### src/rtl/sample_dac_tx.sv
// sample_dac_tx
//
// Sink for the tone generator's mixed-sample stream. Each 16-bit sample
// strobed in on data_valid_in is sent to an external serial DAC as one
// I2S-style stereo frame: the mono sample is sent MSB first on the left
// channel (lrck=0), then again on the right channel (lrck=1). Data and
// lrck change only on falling edges of bclk. A one-entry pending buffer
// holds a sample that arrives mid-frame. When a sample is dropped, a
// sticky overrun flag is set.
//
// Optional build macro:
//   OFFSET_BINARY_EN - when defined, the sample MSB is inverted on capture.
//                      This converts two's complement to offset binary for
//                      unsigned DACs. Timing is unchanged.
//
// Parameters:
//   BCLK_DIV       system clocks per bclk half-period (1..255)
//
// Ports:
//   clk_in         system clock
//   reset_n_in     asynchronous active-low reset
//   data_in        sample word, sampled only while data_valid_in=1
//   data_valid_in  one-cycle sample strobe
//   dac_bclk_out   serial bit clock (DAC samples on rising edge)
//   dac_lrck_out   word select, 0 = left, 1 = right
//   dac_data_out   serial data, MSB first
//   busy_out       high while a frame is being shifted
//   overrun_out    sticky, a sample was dropped; cleared only by reset

module sample_dac_tx #(
    parameter int BCLK_DIV = 8
) (
    input  logic        clk_in,
    input  logic        reset_n_in,
    input  logic [15:0] data_in,
    input  logic        data_valid_in,
    output logic        dac_bclk_out,
    output logic        dac_lrck_out,
    output logic        dac_data_out,
    output logic        busy_out,
    output logic        overrun_out
);

    typedef enum logic {IDLE = 1'b0, SHIFT = 1'b1} state_t;

    localparam logic [7:0] DIV_LAST = 8'(BCLK_DIV - 1);

    state_t      state_q, state_d;
    logic [31:0] shift_q, shift_d;
    logic [7:0]  div_q, div_d;
    logic [4:0]  bit_q, bit_d;
    logic        bclk_q, bclk_d;
    logic        lrck_q, lrck_d;
    logic [15:0] pend_q, pend_d;
    logic        pend_vld_q, pend_vld_d;
    logic        ovr_q, ovr_d;

    logic        div_tc;
    logic        bclk_fall;
    logic        frame_end;
    logic        load;
    logic [15:0] load_word;
    logic [4:0]  bit_inc;

    function automatic logic [15:0] capture(input logic [15:0] s);
`ifdef OFFSET_BINARY_EN
        return {~s[15], s[14:0]};
`else
        return s;
`endif
    endfunction

    assign div_tc    = (state_q == SHIFT) && (div_q == DIV_LAST);
    // bclk is high when the divider wraps, so this wrap drives bclk low.
    assign bclk_fall = div_tc && bclk_q;
    assign frame_end = bclk_fall && (bit_q == 5'd31);
    assign bit_inc   = bit_q + 5'd1;

    // State register
    always_ff @(posedge clk_in or negedge reset_n_in) begin
        if (!reset_n_in) begin
            state_q <= IDLE;
        end else begin
            state_q <= state_d;
        end
    end

    // Next-state logic
    always_comb begin
        state_d = state_q;
        case (state_q)
            IDLE:    if (data_valid_in) state_d = SHIFT;
            SHIFT:   if (frame_end && !data_valid_in && !pend_vld_q) state_d = IDLE;
            default: state_d = IDLE;
        endcase
    end

    // Datapath next-state: divider, bit counter, shifter, pending buffer
    always_comb begin
        shift_d    = shift_q;
        div_d      = div_q;
        bit_d      = bit_q;
        bclk_d     = bclk_q;
        lrck_d     = lrck_q;
        pend_d     = pend_q;
        pend_vld_d = pend_vld_q;
        ovr_d      = ovr_q;
        load       = 1'b0;
        load_word  = capture(data_in);

        case (state_q)
            IDLE: begin
                if (data_valid_in) load = 1'b1;
            end
            SHIFT: begin
                if (div_tc) begin
                    div_d  = 8'd0;
                    bclk_d = ~bclk_q;
                end else begin
                    div_d  = div_q + 8'd1;
                end

                if (frame_end) begin
                    // A fresh strobe takes precedence over the buffered
                    // sample. The buffered sample is then lost.
                    if (data_valid_in) begin
                        load = 1'b1;
                        if (pend_vld_q) ovr_d = 1'b1;
                    end else if (pend_vld_q) begin
                        load      = 1'b1;
                        load_word = pend_q;
                    end else begin
                        shift_d = 32'd0;
                        bclk_d  = 1'b0;
                        lrck_d  = 1'b0;
                        div_d   = 8'd0;
                        bit_d   = 5'd0;
                    end
                end else begin
                    if (bclk_fall) begin
                        bit_d   = bit_inc;
                        shift_d = {shift_q[30:0], 1'b0};
                        lrck_d  = bit_inc[4];
                    end
                    if (data_valid_in) begin
                        pend_d     = capture(data_in);
                        pend_vld_d = 1'b1;
                        if (pend_vld_q) ovr_d = 1'b1;
                    end
                end
            end
            default: ;
        endcase

        if (load) begin
            shift_d    = {load_word, load_word};
            bclk_d     = 1'b0;
            lrck_d     = 1'b0;
            div_d      = 8'd0;
            bit_d      = 5'd0;
            pend_vld_d = 1'b0;
        end
    end

    always_ff @(posedge clk_in or negedge reset_n_in) begin
        if (!reset_n_in) begin
            shift_q    <= 32'd0;
            div_q      <= 8'd0;
            bit_q      <= 5'd0;
            bclk_q     <= 1'b0;
            lrck_q     <= 1'b0;
            pend_q     <= 16'd0;
            pend_vld_q <= 1'b0;
            ovr_q      <= 1'b0;
        end else begin
            shift_q    <= shift_d;
            div_q      <= div_d;
            bit_q      <= bit_d;
            bclk_q     <= bclk_d;
            lrck_q     <= lrck_d;
            pend_q     <= pend_d;
            pend_vld_q <= pend_vld_d;
            ovr_q      <= ovr_d;
        end
    end

    // Outputs. The serial bit is the shifter MSB, which is cleared in IDLE.
    always_comb begin
        busy_out     = (state_q == SHIFT);
        dac_bclk_out = bclk_q;
        dac_lrck_out = lrck_q;
        dac_data_out = shift_q[31];
        overrun_out  = ovr_q;
    end

endmodule

### config.mk
export PLATFORM = ihp-sg13g2
export DESIGN_NAME = sample_dac_tx
export DESIGN_NICKNAME = d
export VERILOG_FILES = /design/src/rtl/sample_dac_tx.sv
export SDC_FILE = /design/constraint.sdc
export NUM_CORES = 1
export LEC_CHECK = 0
export BUFFER_PORTS_ARGS = -buffer_cell sg13g2_buf_1
export CORE_MARGIN = 20
export CORE_UTILIZATION = 40
export DETAILED_ROUTE_END_ITERATION = 7
export PLACE_DENSITY_LB_ADDON = 0.12
export SLEW_MARGIN = 30
export SYNTH_ARGS = -nofsm -noshare
export SYNTH_HDL_FRONTEND = slang
export SYNTH_SLANG_ARGS = --single-unit
### constraint.sdc
create_clock -name clk_in -period 2 [get_ports clk_in]
set_input_delay 0.1 -clock clk_in [delete_from_list [all_inputs] [get_ports clk_in]]
set_output_delay 0.1 -clock clk_in [all_outputs]
set_load 0.02 [all_outputs]
; Word-level counts from Yosys, hierarchy flattened
; Cells that the tools add are included.
; Widths: inputs -> output; s select.
[totals]
output_inout_bits = 5
in_bits = 19
ff_bits = 66
elab_cells = 78
[op_classes]
reduce_logical = 14
mux = 45
n_eq_ne = 5
bitwise_logic = 3
n_addsub = 2
[ops]
columns = operator, n
row1 = $mux 32, 6
row2 = $mux 16, 4
row3 = $mux 8, 6
row4 = $mux 5, 6
row5 = $mux 1, 21
row6 = $reduce_and 3->1, 3
row7 = $add 8x1->8 const B, 1
row8 = $eq 8x3->1 const B, 1
row9 = $ne 3x2->1 const B, 2
row10 = $add 5x1->5 const B, 1
row11 = $eq 5x5->1 const B, 1
row12 = $logic_and 1x1->1, 5
row13 = $pmux 1 s2, 2
row14 = $reduce_and 4->1, 1
row15 = $reduce_bool 2->1, 2
row16 = $not 1->1, 3
row17 = $reduce_bool 3->1, 1
row18 = $logic_not 1->1, 2
row19 = $ne 2x1->1 const B, 1

; Depth between registers and ports, before layout
; Gate-level depths: netlist of run 1.
[depth]
word_depth = 8
depth_mapped = 9
ltp_nobuf = 5

; Least setup slack after synthesis of run 1
; OpenSTA, ideal clock, no wires.
[synth_path]
path_type = register -> register
from = register state_q, in the netlist busy_out
to = register bit_q[4]
synth_period_minus_slack_ns = 1.262
stages_incl_launch_ff = 10
setup_time_ns = 0.121
path_slack_ns = 0.738
required_time_ns = 1.879
arrival_ns = 1.141
path_buffers = 4
path_cell_list = dfrbpq_1 buf_8 nor2b_2 and4_1 buf_8 buf_16 buf_16 nand4_1 xnor2_1 nor2_1
[synth_between]
elab_chain_len = 7
word_cells_on_any_way = 14
classes_between = eq/ne (2) / mux (5) / bitwise (1) / reduce/logical (6)
[synth_lines]
columns = element, line_no
row1 = "start, declared", 48  ; state_t state_q, state_d;
row2 = "start signal, assigned", 84  ; state_q <= state_d;
row3 = $logic_and 1x1->1, 73  ; assign div_tc = (state_q == SHIFT) && (div_q == DIV_LAST);
row4 = $logic_and 1x1->1, 75  ; assign bclk_fall = div_tc && bclk_q;
row5 = $logic_and 1x1->1, 76  ; assign frame_end = bclk_fall && (bit_q == 5'd31);
row6 = $mux 1, 123  ; if (frame_end) begin
row7 = $pmux 1 s2, 111  ; case (state_q)
row8 = $ne 3x2->1 (no source line) (tied with other cells), -
row9 = $reduce_and 4->1 (no source line), -
row10 = "end signal, assigned", 178  ; bit_q <= bit_d;
row11 = "end, declared", 51  ; logic [4:0] bit_q, bit_d;
; Parallel ways exist; a longest one is shown, timed or not. The select of a mux whose other input is x is not followed.
; A chain may end at the register's enable or synchronous reset.

; Final worst setup path of run 1
[layout_path]
from = register div_q[4]
to = register shift_q[14]
[layout_between]
elab_chain_len = 8
word_cells_on_any_way = 16
classes_between = eq/ne (3) / mux (7) / reduce/logical (6)
[layout_lines]
columns = element, line_no
row1 = "start, declared", 50  ; logic [7:0] div_q, div_d;
row2 = "start signal, assigned", 177  ; div_q <= div_d;
row3 = $eq 8x3->1 (*), 73
row4 = $logic_and 1x1->1 (*), 73
row5 = $logic_and 1x1->1 (*), 75
row6 = $logic_and 1x1->1, 76
row7 = $mux 1, 123
row8 = $pmux 1 s2, 111
row9 = $ne 3x2->1 (no source line) (tied with other cells), -
row10 = $reduce_and 4->1 (no source line), -
row11 = "end signal, assigned", 176  ; shift_q <= shift_d;
row12 = "end, declared", 49  ; logic [31:0] shift_q, shift_d;
; Every way passes the cells marked *; elsewhere a longest branch is shown, timed or not. The select of a mux whose other input is x is not followed.

==> results_dict.tcl, run 1 <==
set metrics [dict create \
    synth_fp_nets 369 \
    start_kind "flop" \
    setup_violating_endpoint_count_in_the_final_report 0 \
    dr.pass1.iters 4 \
    report.power.total_mw 2.96 \
    num_tap_cells 0 \
    routedWlPerCell_um 23.7 \
    critPathArrivalTime_ps 1790 \
    drc_errors 0 \
    netlist_area_um2 6070 \
    synth.cells.most_frequent "sg13g2_dfrbpq_1, sg13g2_nand2_1, sg13g2_nand3_1, sg13g2_a21oi_1, sg13g2_or2_1" \
    grt_usage_pct 5.63 \
    yosys.cell_types.count 29 \
    finalWorstPathRequiredPeriod_ps 1580 \
    globalRouteOverflowTotal 0 \
    synthCells 350 \
    cp_startpoint "div_q[4]$_DFFE_PN0P_" \
    grt_first_pass_wirelength_um 17000 \
    detail_route.wirelength.metal2_um 5630 \
    primary_flip_flop_cell_chosen_by_synthesis_mapping "sg13g2_dfrbpq_1" \
    timing.critical_path.to_type "flop" \
    postCtsSetupRepairBufs 0 \
    worst_hold_path_startpoint "data_valid_in" \
    yosys_warnings 1 \
    timing.slew.headroom_pct 81.9 \
    pins_over_their_slew_limit 0 \
    maximum_vdd_drop_mv 6.85 \
    cp.buffers_inverters 3 \
    switchingPower_uw 485 \
    violated_checks "fanout limit" \
    route.metal4.wl_um 235 \
    timing.critical_path.cells "nor4_2 -> and4_1 -> buf_1 -> buf_1 -> buf_1 -> nand3_1 -> a21oi_1 -> or2_1" \
    clock_tree.buffer_depth 2 \
    first_global_vias 2814 \
    drv_fanout 1 \
    cpMostUsedCell "sg13g2_buf_1" \
    drt-initial-drc-count 114 \
    synth_top_cell_area_share_pct 52.5 \
    synth.top_cells.by_area "sg13g2_dfrbpq_1, sg13g2_nand3_1, sg13g2_mux2_1, sg13g2_nand2_1, sg13g2_a21oi_1" \
    die-area_um2 26600 \
    layout-area-overhead-vs-synth_pct 13.7 \
    vias_per_cell 6.18 \
    clk_root_buffer_cell "sg13g2_buf_4" \
    initial_antenna_violation_count 0 \
    crit_required_ps 2220 \
    clock_sink_count 65 \
    routed.top_layer "Metal4" \
    pwr-share-clk_pct 34.6 \
    launching_point_of_the_worst_reg2reg_path "div_q[4]$_DFFE_PN0P_" \
    layout.filler_cells 869 \
    static-leakage-power_nw 504 \
    port_buffers 23 \
    finalHoldViolCount 0 \
    clock_latency_late_sink_ps 330 \
    r2r.worst_path.cells 8 \
    run_status "finished, violations left" \
    r2r_setup_slack_ps 420 \
    final_critical_path_setup_slack_ps 421 \
    max_clock_freq_mhz 633 \
    share_comb_of_total_power_pct 4.5 \
    worst_pin_slew_ps 455 \
    cpPeakStageDelay_ps 220 \
    critical_path.max_fanout 8 \
    holdCritPathClass "primary input to flop" \
    synth.ff_latch_count 65 \
    cts-resized-gates 0 \
    critPathKind "flop to flop" \
    grt_setup_unrepaired "no" \
    num_vias 2711 \
    min_delay_worst_endpoint "overrun_out$_DFFE_PN0P_" \
    drtAntennaViolNets 0 \
    post-dp-hpwl_um 7670 \
    share_seq_of_total_power_pct 60.9 \
    wl_metal3_um 4530 \
    initial_core_util_pct 42.1 \
    tritoncts_clock_tree "built" \
    post-route-period-util_pct 79.0 \
    cell_with_the_biggest_individual_delay_on_the_critical_path "sg13g2_dfrbpq_1" \
    clkSlewWorstSetupHoldPaths_ps 30 \
    regToRegEndpoint "shift_q[14]$_DFFE_PN0P_" \
    switching_fraction_of_total_power_pct 16.4 \
    maxCapViolations 0 \
    num-nets-final 445 \
    ys_seq_area_share_pct 52.5 \
    post_synth.cell_area_avg_um2 17.3 \
    htree_levels 4 \
    gpl.final_weighted_congestion 0.478 \
    whs_path_depth 3 \
    pin_count 24 \
    yosys.cell_count.top_type "sg13g2_dfrbpq_1" \
    core_area_um2 14400 \
    grt_max_degree 17 \
    die_h_um 163 \
    finalWirelength_um 10400 \
    synth_largest_area_cell "sg13g2_dfrbpq_1" \
    layout-drive-gt1-share_pct 5.01 \
    number_of_cts_inserted_buffers 17 \
    power.density_cell_area_nw_per_um2 429 \
    n_antenna_cell 0 \
    worst_path_dominant_cell_family "simple AND/OR/NAND/NOR gates" \
    power.internal_mw 2.48 \
    floorplan.die.width_um 163 \
    finalSetupTns_ps 0 \
    detailedPlace.worstSlack_ps 434 \
    rows 31 \
    finClkSkew_ps 2.75 \
]
## state kept, by name, indices dropped and copies added (netlist names)
name          count
shift_q          32
pend_q           16
div_q             8
bit_q             5
busy_out          1
dac_bclk_out      1
overrun_out       1
pend_vld_q        1
## worst register-to-register path: stages, from the launching register on
cell	delay [ps]
sg13g2_dfrbpq_1	220
sg13g2_nor4_2	220
sg13g2_and4_1	220
sg13g2_buf_1	170
sg13g2_buf_1	190
sg13g2_buf_1	170
sg13g2_nand3_1	110
sg13g2_a21oi_1	90
sg13g2_or2_1	80
## layer usage
layer | track usage, % | vias to the layer above
Metal3 | 8.76 | 58
Metal1 | - | 1398
Metal5 | 0 | -
Metal2 | 14.4 | 1255
Metal4 | 0.0345 | 0
## worst max-delay path by stage
stage | end | slack [ps] | cells past startpoint
final | shift_q[14]$_DFFE_PN0P_ | 420 | 8
after global routing | shift_q[29]$_DFFE_PN0P_ | 260 | 8
after CTS | shift_q[14]$_DFFE_PN0P_ | 410 | 8
after detailed placement | shift_q[14]$_DFFE_PN0P_ | 430 | 8
after global placement | shift_q[14]$_DFFE_PN0P_ | 480 | 8
after floorplan | bit_q[4]$_DFFE_PN0P_ | 740 | 9
## power by group through the flow
stage / clock network [mW] / logic (mW) / registers, mW
after floorplan: 0 / 0.0692 / 1.81
after global placement: 0 / 0.116 / 1.82
after detailed placement: 0 / 0.116 / 1.82
after CTS: 1.05 / 0.136 / 1.80
after global routing: 1.11 / 0.150 / 1.81
final: 1.02 / 0.135 / 1.80
## repair_timing
item                                    4_1_cts  5_1_grt
hold buffers                                 16        0
hold endpoints to repair                     17        0
endpoints found under the setup margin        0        0
## area by class of cell
class	instances	area [µm²]	area share, %
clock buffer	17	392	5.68
timing repair buffer	82	748	10.8
clock inverter	15	81.6	1.18
multi-input combinational	241	2390	34.6
inverter	19	103	1.50
sequential	65	3180	46.2
## through the flow
step	instance area (µm²)	hold slack, ps	std cells	util [%]
6_report	6900	64.4	439	47.9
5_1_grt	6900	76.3	439	47.9
4_1_cts	6900	60.7	439	47.9
3_5_place_dp	6160	278	391	42.8
3_3_place_gp	6160	276	391	42.8
2_1_floorplan	6070	197	350	-
## cell families after synthesis
family	after synthesis	synth area share, %
and+or+nand+nor	158	23.1
DFF	65	52.5
AOI/OAI and AO/OA	54	8.34
buffers and inverters	44	8.16
muxes	17	5.08
xor gates and xnor gates	12	2.87
## cells in the final DEF (no fill, tap or decap)
cell type	synthesis	layout
sg13g2_a21oi_1	31	31
sg13g2_mux2_1	17	17
sg13g2_nand4_1	20	20
sg13g2_nand3_1	38	38
sg13g2_nand2b_1	2	2
sg13g2_or2_1	31	31
sg13g2_xnor2_1	4	4
sg13g2_and3_1	1	1
sg13g2_nor2b_1	2	2
sg13g2_and4_1	1	1
sg13g2_a21o_1	1	1
sg13g2_nor3_1	2	2
sg13g2_buf_8	7	16
sg13g2_nand2_1	40	40
sg13g2_a22oi_1	1	1
sg13g2_dlygate4sd3_1	0	16
sg13g2_nor4_2	1	1
sg13g2_nand3b_1	2	2
sg13g2_buf_4	2	2
sg13g2_and2_1	1	1
sg13g2_xor2_1	8	8
sg13g2_buf_1	11	65
sg13g2_inv_1	19	34
sg13g2_dfrbpq_1	65	65
sg13g2_a21oi_2	2	2
sg13g2_o21ai_1	19	19
sg13g2_nor2b_2	1	1
sg13g2_nor2_1	16	16
No activity file was read; power rests on OpenSTA's default activity.
==> inputs of run 2 (changes only) <==
Settings changed: ABC_AREA set to 1.
Clock period 2 ns to 1.6 ns, I/O delays scaled along.
==> run 2 against run 1 <==
Compared with the run above:
- the flow still finishes with violations (fanout limit)
- core utilization rose by 1.9 points
- combinational power increased by 80%
- synthesized cell count up 19%
- critical path depth increased by 1
- routed wire length up 5.7%
- hold slack improved by 22 ps
- sequential power grew 31%
- largest power group unchanged
==> results_dict.tcl, run 2 <==
set metrics [dict create \
    worst_path_dominant_cell_family "simple AND/OR/NAND/NOR gates" \
    launching_point_of_the_worst_reg2reg_path "div_q[2]$_DFFE_PN0P_" \
    initial_core_util_pct 42.3 \
    dr.pass1.iters 4 \
    switchingPower_uw 655 \
    switching_fraction_of_total_power_pct 16.9 \
    drc_errors 0 \
    maxCapViolations 0 \
    primary_flip_flop_cell_chosen_by_synthesis_mapping "sg13g2_dfrbpq_1" \
    grt_setup_unrepaired "no" \
    yosys_warnings 1 \
    finClkSkew_ps 5.56 \
    final_cell_area_um2 7170 \
    pins_over_their_slew_limit 0 \
    post-route-period-util_pct 89.7 \
    timing.slew.headroom_pct 83.1 \
    routedWlPerCell_um 21.3 \
    layout-area-overhead-vs-synth_pct 17.7 \
    pin_count 24 \
    num_tap_cells 0 \
    rows 31 \
    num_vias 2893 \
    initial_antenna_violation_count 0 \
    synth.ff_latch_count 65 \
    critPathKind "flop to flop" \
    netlist_area_um2 6090 \
    number_of_cts_inserted_buffers 17 \
    ys_seq_area_share_pct 52.3 \
    timing.critical_path.to_type "flop" \
    power.internal_mw 3.22 \
    tritoncts_clock_tree "built" \
    postCtsSetupRepairBufs 0 \
    synth.top_cells.by_area "sg13g2_dfrbpq_1, sg13g2_nand2_1, sg13g2_o21ai_1, sg13g2_inv_1, sg13g2_nand3_1" \
    layout-drive-gt1-share_pct 7.75 \
    yosys.cell_types.count 26 \
    cp.buffers_inverters 2 \
    report.power.total_mw 3.87 \
    clkSlewWorstSetupHoldPaths_ps 30 \
    cell_with_the_biggest_individual_delay_on_the_critical_path "sg13g2_dfrbpq_1" \
    holdCritPathClass "primary input to async pin" \
    worst_pin_slew_ps 423 \
    layout_common_cells "sg13g2_nand2_1, sg13g2_buf_1, sg13g2_dfrbpq_1, sg13g2_inv_1, sg13g2_o21ai_1" \
    drt-initial-drc-count 116 \
    reg.largest.list "shift_q x32, pend_q x16, div_q x8" \
    yosys.cell_count.top_type "sg13g2_nand2_1" \
    dpl_cell_area_um2 6410 \
    timing.critical_path.cells "nor2b_2 -> nor2b_2 -> nand3_1 -> nand2_2 -> nand2_2 -> nand2_2 -> inv_1 -> buf_1 -> a22oi_1" \
    gpl.final_weighted_congestion 0.484 \
    finalSetupTns_ps 0 \
    globalRouteOverflowTotal 0 \
    regToRegEndpoint "shift_q[6]$_DFFE_PN0P_" \
    grt_first_pass_wirelength_um 18300 \
    port_buffers 23 \
    r2r_setup_slack_ps 170 \
    violated_checks "fanout limit" \
    cpPeakStageDelay_ps 200 \
    clock_latency_late_sink_ps 340 \
    crit_required_ps 1810 \
    critPathArrivalTime_ps 1640 \
    first_global_vias 3039 \
    n_antenna_cell 0 \
    final_critical_path_setup_slack_ps 165 \
    clk_root_buffer_cell "sg13g2_buf_4" \
    drv_fanout 1 \
    r2r.worst_path.cells 9 \
    die-area_um2 26700 \
    largest_reg_flops 32 \
    setup_violating_endpoint_count_in_the_final_report 0 \
    synth_fp_nets 435 \
    wl_metal3_um 5220 \
    mostFrequentLayoutCell "sg13g2_nand2_1" \
    finalWirelength_um 11000 \
    layout.filler_cells 859 \
    ff_latch_area_um2 3180 \
    synth_top_cell_area_share_pct 52.3 \
    synthCells 416 \
    grt_max_degree 17 \
    synth.cells.most_frequent "sg13g2_nand2_1, sg13g2_dfrbpq_1, sg13g2_inv_1, sg13g2_o21ai_1, sg13g2_nand3_1" \
    clock_sink_count 65 \
    htree_levels 4 \
    clock_tree.buffer_depth 2 \
    post-dp-hpwl_um 8400 \
    num-nets-final 522 \
    max_clock_freq_mhz 697 \
    route.metal4.wl_um 131 \
    start_kind "flop" \
    pwr-share-clk_pct 33.1 \
    multi_input_comb_area_um2 2440 \
    power.density_cell_area_nw_per_um2 541 \
    drtAntennaViolNets 0 \
    synth_largest_area_cell "sg13g2_dfrbpq_1" \
    cpMostUsedCell "sg13g2_nand2_2" \
    core_area_um2 14400 \
    biggest_register "shift_q" \
    finalHoldViolCount 0 \
    run_status "finished, violations left" \
    grt_usage_pct 6.11 \
    maximum_vdd_drop_mv 7.81 \
    detailedPlace.worstSlack_ps 141 \
    detail_route.wirelength.metal2_um 5650 \
    critical_path.max_fanout 8 \
    die_h_um 163 \
    floorplan.die.width_um 163 \
    vias_per_cell 5.61 \
    finalWorstPathRequiredPeriod_ps 1430 \
    share_seq_of_total_power_pct 60.7 \
    share_comb_of_total_power_pct 6.3 \
    post_synth.cell_area_avg_um2 14.6 \
    static-leakage-power_nw 488 \
]
run 2: cell count changes after synthesis, moves of 13 or more:
cell and delta:
sg13g2_a22oi_1 +13, sg13g2_mux2_1 -17, sg13g2_nand3_1 -17, sg13g2_nand4_1 -20, sg13g2_nand2_1 +78, sg13g2_or2_1 -31, sg13g2_and2_1 +14, sg13g2_inv_1 +26
sg13g2_o21ai_1 +14, sg13g2_a21oi_1 -17, sg13g2_nand2b_1 +14
run 2: routing by layer:
layer   global-route usage, %  part of all wire, %  vias to the layer above
Metal1                      -                    -                     1556
Metal2                   15.0                   51                     1315
Metal3                   10.1                   47                       22
Metal4                      0                  1.2                        0
Metal5                      0                    0                        -
run 2: cell type report:
cell class	count	share of cell area [%]
clock inverters	15	1.14
flip-flops and latches	65	44.4
multi-input cells	283	34.1
inverters	48	3.72
clock buffers	17	5.47
repair buffers	88	11.1
run 2: what timing repair did:
| item | in CTS | in global routing |
|---|---|---|
| endpoints found under the hold margin | 18 | 0 |
| gates resized for setup | 0 | 2 |
| endpoints found under the setup margin | 0 | 5 |
| hold buffers | 17 | 0 |
run 2: worst reg2reg max path: stages (launching register included):
cell and delay [ps]:
sg13g2_dfrbpq_1 200, sg13g2_nor2b_2 130, sg13g2_nor2b_2 130, sg13g2_nand3_1 160, sg13g2_nand2_2 90, sg13g2_nand2_2 100, sg13g2_nand2_2 90, sg13g2_inv_1 130
sg13g2_buf_1 170, sg13g2_a22oi_1 110
run 2: stage by stage:
step	util, %	std cells	hold WS, ps
2_1_floorplan	-	416	177
3_3_place_gp	44.5	467	254
3_5_place_dp	44.5	467	257
4_1_cts	49.7	516	93.1
5_1_grt	49.8	516	92.7
6_report	49.8	516	86.5
run 2: logic make-up after synthesis:
group                     Yosys count  synth area share (%)
AOI/OAI and AO/OA                  63                  9.95
DFF                                65                  52.3
and+or+nand+nor                   217                  29.5
buffers and inverters              68                  7.57
xor gates and xnor gates            3                 0.715
run 2: worst max-delay path by stage:
stage / startpoint / end / slack (ps) / cells past startpoint
6_report: div_q[2]$_DFFE_PN0P_ / shift_q[6]$_DFFE_PN0P_ / 170 / 9
5_1_grt: bit_q[0]$_DFFE_PN0P_ / shift_q[12]$_DFFE_PN0P_ / 8 / 11
4_1_cts: bit_q[0]$_DFFE_PN0P_ / shift_q[12]$_DFFE_PN0P_ / 140 / 11
3_5_place_dp: bit_q[0]$_DFFE_PN0P_ / shift_q[1]$_DFFE_PN0P_ / 140 / 9
3_3_place_gp: bit_q[0]$_DFFE_PN0P_ / shift_q[21]$_DFFE_PN0P_ / 190 / 10
2_1_floorplan: busy_out$_DFF_PN0_ / shift_q[20]$_DFFE_PN0P_ / 290 / 14
run 2: power by group through the flow:
stage	sequential (mW)	clock (mW)	combinational (mW)
after floorplan	2.36	0	0.147
after global placement	2.37	0	0.218
after detailed placement	2.37	0	0.219
after CTS	2.35	1.30	0.245
after global routing	2.36	1.39	0.270
final	2.35	1.28	0.243
==> inputs of run 3 (changes only) <==
Settings changed: CORE_ASPECT_RATIO set to 1.2.
==> run 3 against run 2 <==
Compared with the run above:
- the run still ends with fanout limit unresolved
- routed wire length decreased by 4.5%
- largest power group unchanged
- via count fell by 2.4%
- critical endpoint is now shift_q[16]$_DFFE_PN0P_
- combinational power hardly changed
- final cell count is 0.97% higher
- hold slack got worse by 43 ps
- flip-flop and latch count stayed put
- maximum frequency rose by 0.70%
- sequential power hardly changed
- clock skew barely moved
- clock power about the same
- non-clock buffer count grew 5
- cell area grew 0.63%
==> results_dict.tcl, run 3 (synthesized netlist as in run 2, its figures left out) <==
set metrics [dict create \
    run_status "finished, violations left" \
    violated_checks "fanout limit" \
    num_tap_cells 0 \
    route.metal4.wl_um 194 \
    die_h_um 175 \
    finalHoldViolCount 0 \
    crit_required_ps 1820 \
    detailedPlace.worstSlack_ps 56.0 \
    finish.utilization_pct 48.5 \
    drc_errors 0 \
    globalRouteOverflowTotal 0 \
    grt_first_pass_wirelength_um 17500 \
    r2r_setup_slack_ps 180 \
    num-nets-final 527 \
    grt_max_degree 17 \
    post-dp-hpwl_um 8080 \
    launching_point_of_the_worst_reg2reg_path "bit_q[0]$_DFFE_PN0P_" \
    reg.largest.list "shift_q x32, pend_q x16, div_q x8" \
    mostFrequentLayoutCell "sg13g2_nand2_1" \
    post-route-period-util_pct 89.0 \
    setup_violating_endpoint_count_in_the_final_report 0 \
    timing.critical_path.to_type "flop" \
    fin_cells 521 \
    clock_tree.buffer_depth 2 \
    drt-initial-drc-count 94 \
    max_clock_freq_mhz 702 \
    cp_startpoint "bit_q[0]$_DFFE_PN0P_" \
    tritoncts_clock_tree "built" \
    first_global_vias 2934 \
    clk_root_buffer_cell "sg13g2_buf_4" \
    timing.slew.headroom_pct 90.5 \
    critical_path.max_fanout 8 \
    worst_hold_path_startpoint "data_valid_in" \
    finClkSkew_ps 5.16 \
    critPathKind "flop to flop" \
    power.density_cell_area_nw_per_um2 534 \
    grt_usage_pct 5.76 \
    timing.critical_path.depth 12 \
    gpl.final_weighted_congestion 0.481 \
    cp.buffers_inverters 4 \
    finalWorstPathRequiredPeriod_ps 1420 \
    htree_levels 4 \
    detail_route.wirelength.metal2_um 5420 \
    clock_sink_count 65 \
    initial_antenna_violation_count 0 \
    number_of_cts_inserted_buffers 17 \
    wl_metal3_um 4890 \
    biggest_register "shift_q" \
    layout_common_cells "sg13g2_nand2_1, sg13g2_buf_1, sg13g2_dfrbpq_1, sg13g2_inv_1, sg13g2_o21ai_1" \
    floorplan.die.width_um 153 \
    largest_reg_flops 32 \
    critPathArrivalTime_ps 1640 \
    core_area_um2 14900 \
    layout-area-overhead-vs-synth_pct 18.5 \
    die-area_um2 26700 \
    timing.critical_path.to "shift_q[16]$_DFFE_PN0P_" \
    post-place-cells 470 \
    routedWlPerCell_um 20.1 \
    port_buffers 23 \
    drtAntennaViolNets 0 \
    cell_with_the_biggest_individual_delay_on_the_critical_path "sg13g2_dfrbpq_1" \
    layout-drive-gt1-share_pct 8.45 \
    maximum_vdd_drop_mv 5.26 \
    start_kind "flop" \
    static-leakage-power_nw 509 \
    initial_core_util_pct 41.0 \
    report.power.total_mw 3.85 \
    final_critical_path_setup_slack_ps 175 \
    r2r.worst_path.cells 12 \
    holdCritPathClass "primary input to flop" \
    cpPeakStageDelay_ps 210 \
    vias_per_cell 5.42 \
    final_cell_area_um2 7210 \
    worst_pin_slew_ps 238 \
    dr.pass1.iters 4 \
    timing.critical_path.cells "nand3_1 -> nor3_2 -> nand3_1 -> buf_4 -> nand2_2 -> nand2_2 -> nand2_2 -> inv_2 -> buf_2 -> buf_1 -> nand2_1 -> nand2_1" \
    clock_latency_late_sink_ps 330 \
    drv_fanout 1 \
    clkSlewWorstSetupHoldPaths_ps 30 \
    pin_count 24 \
    dpl_cell_area_um2 6440 \
    maxCapViolations 0 \
    num_vias 2823 \
    pins_over_their_slew_limit 0 \
    worst_path_dominant_cell_family "simple AND/OR/NAND/NOR gates" \
    finalWirelength_um 10500 \
    regToRegEndpoint "shift_q[16]$_DFFE_PN0P_" \
    cpMostUsedCell "sg13g2_nand2_2" \
    layout.filler_cells 918 \
    n_antenna_cell 0 \
    rows 35 \
]
run 3: worst min path at each step:
stage,end,slack (ps),cells after the start
6_report,overrun_out$_DFFE_PN0P_,40,3
5_1_grt,overrun_out$_DFFE_PN0P_,30,3
4_1_cts,overrun_out$_DFFE_PN0P_,30,3
3_5_place_dp,pend_q[0]$_DFFE_PN0P_,260,3
3_3_place_gp,pend_q[0]$_DFFE_PN0P_,260,3
2_1_floorplan,bit_q[0]$_DFFE_PN0P_,180,0
run 3: worst min-delay path: stages:
cell and delay (ps):
sg13g2_buf_1 130, sg13g2_nand3_1 80, sg13g2_nand2b_1 50
run 3: layout make-up:
| type | count | area [µm²] | share of cell area [%] |
|---|---|---|---|
| repair buffers | 93 | 842 | 11.7 |
| clock inverters | 15 | 81.6 | 1.13 |
| inverters | 48 | 269 | 3.72 |
| flip-flops and latches | 65 | 3180 | 44.2 |
| clock buffers | 17 | 392 | 5.44 |
| multi-input cells | 283 | 2440 | 33.9 |
run 3: through the flow:
step / TNS, ps / hold WS [ps]
after detailed placement: 0 / 260
final: 0 / 43.5
after CTS: 0 / 33.5
after global placement: 0 / 255
after global routing: -93.5 / 32.9
after floorplan: 0 / 177
run 3: per-layer routing:
| metal | vias to the layer above | track usage (%) | part of all wire (%) |
|---|---|---|---|
| Metal5 | - | 0 | 0 |
| Metal4 | 0 | 0.103 | 1.8 |
| Metal3 | 22 | 9.48 | 47 |
| Metal2 | 1238 | 14.0 | 52 |
| Metal1 | 1563 | - | - |
run 3: what timing repair did:
action / CTS / global route
setup buffers: 0 / 3
hold buffers: 16 / 0
hold endpoints to repair: 16 / 0
setup endpoints to repair: 0 / 48
resized for setup: 0 / 2
run 3: power breakdown:
group	switching (mW)	internal (mW)	total, mW
Sequential	0.0393	2.31	2.35
Combinational	0.113	0.128	0.242
Clock	0.479	0.781	1.26
